--- src/rtl/masked_sbox_scheduler_pkg.sv ---
// Shared definitions for the masked S-box scheduler: FSM encoding, S-box
// latency, byte count and the in-flight tag carried alongside the S-box.
// Build option: SCHED_KEYSCHED_EN widens the operation to 20 bytes
// (16 state bytes followed by 4 key-schedule bytes).
package masked_sched_pkg;

    localparam int SBOX_LAT = 3;

`ifdef SCHED_KEYSCHED_EN
    localparam int NBYTES = 20;
`else
    localparam int NBYTES = 16;
`endif

    localparam int NBITS = 8 * NBYTES;
    // Issue counter must be able to hold NBYTES itself.
    localparam int CNTW  = $clog2(NBYTES + 1);
    localparam int IDXW  = $clog2(NBYTES);

    typedef enum logic [1:0] {
        ST_IDLE  = 2'd0,
        ST_ISSUE = 2'd1,
        ST_DRAIN = 2'd2,
        ST_DONE  = 2'd3
    } state_t;

    // One entry per S-box pipeline slot: which result byte it belongs to.
    typedef struct packed {
        logic            valid;
        logic [IDXW-1:0] idx;
    } tag_t;

endpackage

--- src/rtl/masked_sbox_scheduler_tag_pipe.sv ---
// Tag shift register that runs in lockstep with the external S-box pipeline.
// A tag entering in cycle t appears on out_tag in cycle t+SBOX_LAT, the same
// cycle the matching S-box result is on sb_out0/sb_out1.
module sbox_tag_pipe
    import masked_sched_pkg::*;
(
    input  logic clk,
    input  logic rst_n,
    input  tag_t in_tag,
    output tag_t out_tag
);

    tag_t stage [SBOX_LAT];

    // Shift tags one slot per cycle; reset drops every in-flight entry.
    always_ff @(posedge clk or negedge rst_n) begin
        if (!rst_n) begin
            for (int i = 0; i < SBOX_LAT; i++) begin
                stage[i] <= '0;
            end
        end else begin
            stage[0] <= in_tag;
            for (int i = 1; i < SBOX_LAT; i++) begin
                stage[i] <= stage[i-1];
            end
        end
    end

    assign out_tag = stage[SBOX_LAT-1];

endmodule

--- src/rtl/masked_sbox_scheduler.sv ---
// Masked S-box scheduler: captures a two-share state, feeds one byte per
// cycle (plus 64 fresh random bits) to the external masked S-box, tracks
// bytes in flight and reassembles the shared SubBytes result.
// Shares are never combined here: results are the raw S-box output shares.
// Build option: SCHED_KEYSCHED_EN adds kin0/kin1/kout0/kout1 (4 key bytes
// issued after the 16 state bytes).
//
// Handshakes: a transfer happens on a rising edge where valid and ready are
// both high. in_ready/out_valid are registered; rnd_ready is combinational
// (asserted in ISSUE whenever rnd_valid is high) and means rnd_i is consumed
// in that cycle.
module masked_sbox_scheduler
    import masked_sched_pkg::*;
(
    input  logic          CLK,
    input  logic          RST_N,
    input  logic          in_valid,
    output logic          in_ready,
    input  logic [127:0]  in0,
    input  logic [127:0]  in1,
`ifdef SCHED_KEYSCHED_EN
    input  logic [31:0]   kin0,
    input  logic [31:0]   kin1,
`endif
    input  logic [63:0]   rnd_i,
    input  logic          rnd_valid,
    output logic          rnd_ready,
    output logic [7:0]    sb_in0,
    output logic [7:0]    sb_in1,
    output logic [63:0]   sb_r,
    input  logic [7:0]    sb_out0,
    input  logic [7:0]    sb_out1,
    output logic          out_valid,
    input  logic          out_ready,
    output logic [127:0]  out0,
    output logic [127:0]  out1,
`ifdef SCHED_KEYSCHED_EN
    output logic [31:0]   kout0,
    output logic [31:0]   kout1,
`endif
    output state_t        dbg_state
);

    state_t           state;
    logic [CNTW-1:0]  cnt;
    logic [NBITS-1:0] cap0;
    logic [NBITS-1:0] cap1;
    logic [NBITS-1:0] res0;
    logic [NBITS-1:0] res1;
    logic [NBITS-1:0] load0;
    logic [NBITS-1:0] load1;
    tag_t             issue_tag;
    tag_t             done_tag;
    logic             issue;
    logic             last_issue;
    logic             last_capture;

`ifdef SCHED_KEYSCHED_EN
    assign load0 = {kin0, in0};
    assign load1 = {kin1, in1};
`else
    assign load0 = in0;
    assign load1 = in1;
`endif

    assign issue        = (state == ST_ISSUE) && rnd_valid;
    assign last_issue   = issue && (cnt == CNTW'(NBYTES - 1));
    // Bytes retire in issue order, so the last index marks the final capture.
    assign last_capture = done_tag.valid && (done_tag.idx == IDXW'(NBYTES - 1));

    assign rnd_ready = issue;
    assign dbg_state = state;

    // S-box inputs carry data only on issuing cycles, zero otherwise.
    always_comb begin
        sb_in0          = 8'd0;
        sb_in1          = 8'd0;
        sb_r            = 64'd0;
        issue_tag.valid = issue;
        issue_tag.idx   = cnt[IDXW-1:0];
        if (issue) begin
            sb_in0 = cap0[8*int'(cnt) +: 8];
            sb_in1 = cap1[8*int'(cnt) +: 8];
            sb_r   = rnd_i;
        end
    end

    sbox_tag_pipe u_tag_pipe (
        .clk     (CLK),
        .rst_n   (RST_N),
        .in_tag  (issue_tag),
        .out_tag (done_tag)
    );

    // Operation sequencer: capture, issue, wait for the pipe, hand off.
    always_ff @(posedge CLK or negedge RST_N) begin
        if (!RST_N) begin
            state     <= ST_IDLE;
            cnt       <= '0;
            cap0      <= '0;
            cap1      <= '0;
            in_ready  <= 1'b1;
            out_valid <= 1'b0;
        end else begin
            case (state)
                ST_IDLE: begin
                    if (in_valid) begin
                        cap0     <= load0;
                        cap1     <= load1;
                        cnt      <= '0;
                        in_ready <= 1'b0;
                        state    <= ST_ISSUE;
                    end
                end
                ST_ISSUE: begin
                    if (issue) begin
                        cnt <= cnt + 1'b1;
                        if (last_issue) begin
                            state <= ST_DRAIN;
                        end
                    end
                end
                ST_DRAIN: begin
                    if (last_capture) begin
                        out_valid <= 1'b1;
                        state     <= ST_DONE;
                    end
                end
                ST_DONE: begin
                    if (out_ready) begin
                        out_valid <= 1'b0;
                        in_ready  <= 1'b1;
                        state     <= ST_IDLE;
                    end
                end
                default: begin
                    state <= ST_IDLE;
                end
            endcase
        end
    end

    // Write each retiring S-box result into its byte slot of the result shares.
    always_ff @(posedge CLK or negedge RST_N) begin
        if (!RST_N) begin
            res0 <= '0;
            res1 <= '0;
        end else if (done_tag.valid) begin
            res0[8*int'(done_tag.idx) +: 8] <= sb_out0;
            res1[8*int'(done_tag.idx) +: 8] <= sb_out1;
        end
    end

    assign out0 = res0[127:0];
    assign out1 = res1[127:0];
`ifdef SCHED_KEYSCHED_EN
    assign kout0 = res0[159:128];
    assign kout1 = res1[159:128];
`endif

endmodule

--- config.mk ---
export PLATFORM = ihp-sg13g2
export DESIGN_NAME = masked_sbox_scheduler
export DESIGN_NICKNAME = d
export VERILOG_FILES = /design/src/rtl/masked_sbox_scheduler_pkg.sv /design/src/rtl/masked_sbox_scheduler_tag_pipe.sv /design/src/rtl/masked_sbox_scheduler.sv
export SDC_FILE = /design/constraint.sdc
export NUM_CORES = 1
export LEC_CHECK = 0
export BUFFER_PORTS_ARGS = -buffer_cell sg13g2_buf_2
export CAP_MARGIN = 10
export CORE_ASPECT_RATIO = 1.2
export CORE_MARGIN = 24
export CORE_UTILIZATION = 45
export DETAILED_ROUTE_END_ITERATION = 10
export PLACE_DENSITY_LB_ADDON = 0.3
export SLEW_MARGIN = 20
export SYNTH_ARGS = -nofsm -noshare
export SYNTH_HDL_FRONTEND = slang
export SYNTH_SLANG_ARGS = --single-unit
--- constraint.sdc ---
create_clock -name CLK -period 1.5 [get_ports CLK]
set_clock_uncertainty 0.2 [all_clocks]
set_input_delay 0.3 -clock CLK [delete_from_list [all_inputs] [get_ports CLK]]
set_output_delay 0.3 -clock CLK [all_outputs]
set_load 0.005 [all_outputs]
# == After elaboration in Yosys (flattened, before gate mapping) ==
# Cells that the tools add are included.
# totals
register_bits,536
inputBits,341
# classes
addsub,2
eq_ne,10
shifts,5
n_mux,20
reduce_logical,12
# ops
operator,count
$bwmux W128,2
$shiftx A128 B9 Y8,2
$shiftx A8 B33 Y128,2
$shift A8 B33 Y128 const A,1
$mux W64,1
$neg A7 Y33,1
$mux W8,2
$mux W2,5
$mux W5,2
$ne A2 B2 Y1 const B,5
$pmux W5 S2,1
$reduce_and A3 Y1,3
$pmux W2 S4,1
$reduce_bool A2 Y1,3
$add A5 B1 Y5 const B,1
$eq A5 B4 Y1 const B,1
$reduce_and A5 Y1,1
$eq A2 B2 Y1 const B,2
$eq A4 B4 Y1 const B,1
$mux W1,4
$pmux W1 S2,2
$logic_and A1 B1 Y1,3
$eq A2 B1 Y1 const B,1
$logic_not A2 Y1,1
$reduce_and A2 Y1,1

# == Depth between registers and ports, before layout ==
# depth
ltp_word,6
mapped_depth,9
mapped_depth_nobuf,4

# == Cells and area by module ==
# A second synthesis with hierarchy kept.
# hier_totals
hier_cells,1521
area_unflattened_um2,42590.0
# by_module_without_submodules
mod,n_inst,cells_per_inst,area_per_inst_um2,seq_area_each_um2
masked_sbox_scheduler,1,1501,41818.9,25523.2
sbox_tag_pipe,1,20,771.1,734.8

# == Least setup slack after synthesis ==
# No wires, ideal clock.
# synth_timing
path_type,input port to output port
from,input rnd_valid
to,output sb_in0[3]
arrival_time_ns,0.919
t_required_ns,1.000
slack_ns,0.081
stages,8
path_buffers,4
path_cell_list,nand3b_1 -> buf_2 -> buf_8 -> nor3_2 -> buf_8 -> buf_8 -> a22oi_1 -> nand2_1
# synth_via
elab_chain_cells,2
# synth_rtl
element,line_no,source
from (decl),masked_sbox_scheduler.sv:26,"input logic rnd_valid,"
$logic_and A1 B1 Y1,masked_sbox_scheduler.sv:66,assign issue = (state == ST_ISSUE) && rnd_valid;
$mux W8,masked_sbox_scheduler.sv:81,if (issue) begin
to (decl),masked_sbox_scheduler.sv:28,"output logic [7:0] sb_in0,"
# Every way passes these cells.

# == Final worst setup path ==
# layout_timing
from,register state[1] (netlist: dbg_state[1])
to,output sb_in0[4]
# layout_via
elab_chain_cells,3
# layout_rtl
element,line_no,source
from (decl),masked_sbox_scheduler.sv:44,state_t state;
from (signal assigned),masked_sbox_scheduler.sv:98,state <= ST_IDLE;
from (signal assigned),masked_sbox_scheduler.sv:112,state <= ST_ISSUE;
from (signal assigned),masked_sbox_scheduler.sv:119,state <= ST_DRAIN;
$eq A2 B1 Y1,masked_sbox_scheduler.sv:66,
$logic_and A1 B1 Y1,masked_sbox_scheduler.sv:66,
$mux W8,masked_sbox_scheduler.sv:81,
# Every way passes these cells.

==> impl_metrics.env <==
export IMPL_outcome="finished, violations left"
export IMPL_violations="max-fanout violations, negative setup slack"
export IMPL_cts_root_buf="buf_16"
export IMPL_fillers=3891
export IMPL_leakage_uw=2.79
export IMPL_crit_chain="nand3b_1 > buf_4 > nor4_2 > buf_4 > buf_16 > a22oi_1 > nand2_2 > buf_2"
export IMPL_setup_viol=85
export IMPL_slew_viol_final=0
export IMPL_grt_start_max_net_pins=17
export IMPL_num_rows=88
export IMPL_grt_busiest_layer="Metal2"
export IMPL_drive_gt1_frac=0.362
export IMPL_clk_path_buf_depth=3
export IMPL_dpl_hpwl_mm=89.5
export IMPL_synth_top_area_frac=0.617
export IMPL_synth_most_common_cell="dfrbpq_1"
export IMPL_cp_max_fo=8
export IMPL_p_seq_frac=0.505
export IMPL_worst_slack_ps=-394
export IMPL_cts_buffers=84
export IMPL_area_growth_pct=39.9
export IMPL_dr_total_vias=17100
export IMPL_path_class="reg -> out"
export IMPL_grt_pass1_wl_mm=167
export IMPL_synthesis_area_um2=42600
export IMPL_grt_pass1_vias=18500
export IMPL_synthTopCellsByArea="dfrbpq_1, mux2_1, mux4_1"
export IMPL_drt_iter0_drc=1040
export IMPL_synth_nets=1860
export IMPL_die_w_um=329
export IMPL_worst_path_buf_inv=4
export IMPL_design_area_um2=59500
export IMPL_p_int_uw=47300
export IMPL_path_common_cell="buf_4"
export IMPL_place_inst=2345
export IMPL_power_frac_comb=0.267
export IMPL_grt_total_usage=0.120
export IMPL_yosys_area_share_xor_xnor=0.00136
export IMPL_maxCapViolations=0
export IMPL_start_util=0.456
export IMPL_grt_overflow=0
export IMPL_route_detailed_drc=0
export IMPL_end_kind="output port"
export IMPL_synth_cell_types=32
export IMPL_final_antenna_net_count=0
export IMPL_totalWireLength_mm=120
export IMPL_place_area_um2=50100
export IMPL_synth_compound_area_frac=0.0148
export IMPL_synthMuxAreaShare=0.268
export IMPL_die_area_um2=127000
export IMPL_sw_frac_of_total=0.220
export IMPL_clock_sinks=536
export IMPL_metal2_usage=0.266
export IMPL_final_util=0.638
export IMPL_core_um2=93200
export IMPL_hold_viol=0
export IMPL_max_freq_mhz=528
export IMPL_period_share=1.26
export IMPL_period_minus_slack_ps=1890
export IMPL_die_y_um=385
export IMPL_hold_slack_ps=3.22
export IMPL_grt_use_metal3=0.214
export IMPL_drv_fanout=1
export IMPL_gr_usage_metal4=0.00248
export IMPL_final_cell_count_no_fill=2735
export IMPL_relSlewSlack=0.889
export IMPL_netSwitchingPower_uw=13400
export IMPL_cp_top_family="buffers and inverters"
export IMPL_peakVddDrop_uv=16400
export IMPL_ys_ff_latch=536
export IMPL_synthSimpleGateAreaFrac=0.0399
export IMPL_htreeDepth=4
export IMPL_place_gp_congestion=0.651
export IMPL_nNetsFinal=3065
export IMPL_tightest_slew_ps=278
export IMPL_required_ps=1000
export IMPL_antenna_found_initial=2
export IMPL_ys_seq_area_frac=0.617
export IMPL_cts_tree="done"
export IMPL_synth_cells=1519
export IMPL_num_tap_cells=0
export IMPL_syn_area_per_cell_um2=28.0
export IMPL_p_per_area_nw_per_um2=1020
export IMPL_yosys_warnings=1
export IMPL_cts_clk_slew_worst_paths_ps=20
export IMPL_ys_flop_type="dfrbpq_1"
export IMPL_antennaDiodeCount=0
export IMPL_place_ws_ps=-252
export IMPL_placement_io_buffers=681
export IMPL_critical_path_slowest_cell="dfrbpq_2"
export IMPL_yosys_area_top_type="dfrbpq_1"
export IMPL_clock_latency_ps=320
export IMPL_power_share_clock=0.228
export IMPL_worstSetupStartpointType="flip-flop"
export IMPL_first_pass_iters=5
export IMPL_synth_common_cells="dfrbpq_1, mux2_1, and2_1"
export IMPL_io_pins=682
export IMPL_synth_comb_area_leader="multiplexers"
export IMPL_routedWlPerCell_um=43.8
export IMPL_rsz0062_at_grt="true"
export IMPL_cp_slowest_stage_delay_ps=180
export IMPL_vias_per_cell=6.24
export IMPL_min_path_type="reg -> reg"
export IMPL_arrival_ps=1390
-- routing by layer --
layer   vias to the layer above  share of wire  routed length [um]
Metal1                     8326              -                   -
Metal2                     8364           0.47               56900
Metal3                      365           0.50               60500
Metal4                        8          0.020                2430
Metal5                        -        0.00033                  40
-- per-stage QoR --
stage | power [uW] | setup TNS [ps]
finish | 60700 | -19540
CTS | 60000 | -24570
floorplan | 38900 | 0
global placement | 45100 | -6800
global route | 62500 | -29950
detailed placement | 45400 | -11490
-- cell families after synthesis --
logic type | after synthesis
buf+inv | 165
xor+xnor | 4
mux | 559
flops | 536
compound gates | 63
simple gates | 192
-- what timing repair did --
item                       CTS  global route
gates resized for setup     26            20
setup endpoints to repair  105           145
pin swaps                   11            11
hold buffers               278             1
setup buffers                4            11
hold endpoints to repair   313             1
-- cells in the final DEF, fill, tap and decap left out --
master / Yosys / final
buf_4: 39 / 32
nor3_1: 3 / 3
a22oi_1: 32 / 32
nor4_2: 0 / 2
o21ai_1: 23 / 23
nor2b_1: 2 / 1
nor2b_2: 7 / 8
dfrbpq_2: 0 / 4
and2_1: 86 / 86
dlygate4sd3_1: 0 / 279
buf_8: 53 / 70
or2_1: 1 / 1
nand2_2: 1 / 4
inv_2: 2 / 2
nand2b_1: 1 / 1
nand4_1: 4 / 4
xnor2_1: 3 / 3
nor2_2: 1 / 4
buf_1: 20 / 130
nand3_1: 4 / 4
nand3b_1: 4 / 4
mux2_1: 496 / 496
and2_2: 1 / 1
dfrbpq_1: 536 / 532
buf_2: 40 / 751
nor4_1: 3 / 1
mux4_1: 63 / 63
xor2_1: 1 / 1
nor3_2: 3 / 3
nor2_1: 15 / 12
a21oi_1: 8 / 8
buf_16: 3 / 109
inv_1: 8 / 8
nand2_1: 55 / 52
nand2b_2: 1 / 1
-- registers in the layout (all words and copies together), names as in the netlist, 2 cells and up --
| name | flops |
|---|---|
| cnt | 5 |
| out0 | 128 |
| cap0 | 128 |
| u_tag_pipe.stage | 10 |
| dbg_state | 2 |
| out1 | 128 |
| u_tag_pipe.out_tag | 5 |
| cap1 | 128 |
-- power groups by stage --
| stage | combinational, uW | clock [uW] | sequential (uW) |
|---|---|---|---|
| final | 16200 | 13800 | 30600 |
| after detailed placement | 14800 | 0 | 30600 |
| after CTS | 15700 | 13800 | 30500 |
| after global routing | 17100 | 14400 | 31100 |
| after floorplan | 9270 | 0 | 29600 |
| after global placement | 14600 | 0 | 30400 |
-- area by class of cell --
cell class | count | area [um^2] | share of cell area
clock buffer | 97 | 4400 | 0.0739
inverter | 10 | 58.1 | 0.000975
multi-input combinational | 818 | 13800 | 0.232
sequential | 536 | 26300 | 0.441
timing repair buffer | 1274 | 15000 | 0.252
-- worst paths after layout --
path,slack [ps],cells after the start,to,start
max,-390,8,sb_in0[4],dbg_state[1]
max reg2reg,-10,8,cap1[86],dbg_state[1]
min in group asynchronous,200,2,cap1[58],RST_N
min,3,0,u_tag_pipe.out_tag[4],u_tag_pipe.stage[9]
max in group asynchronous,360,5,cap1[37],RST_N
min reg2reg,3,0,u_tag_pipe.out_tag[4],u_tag_pipe.stage[9]
Note: power is estimated with default switching activity, not from simulation.
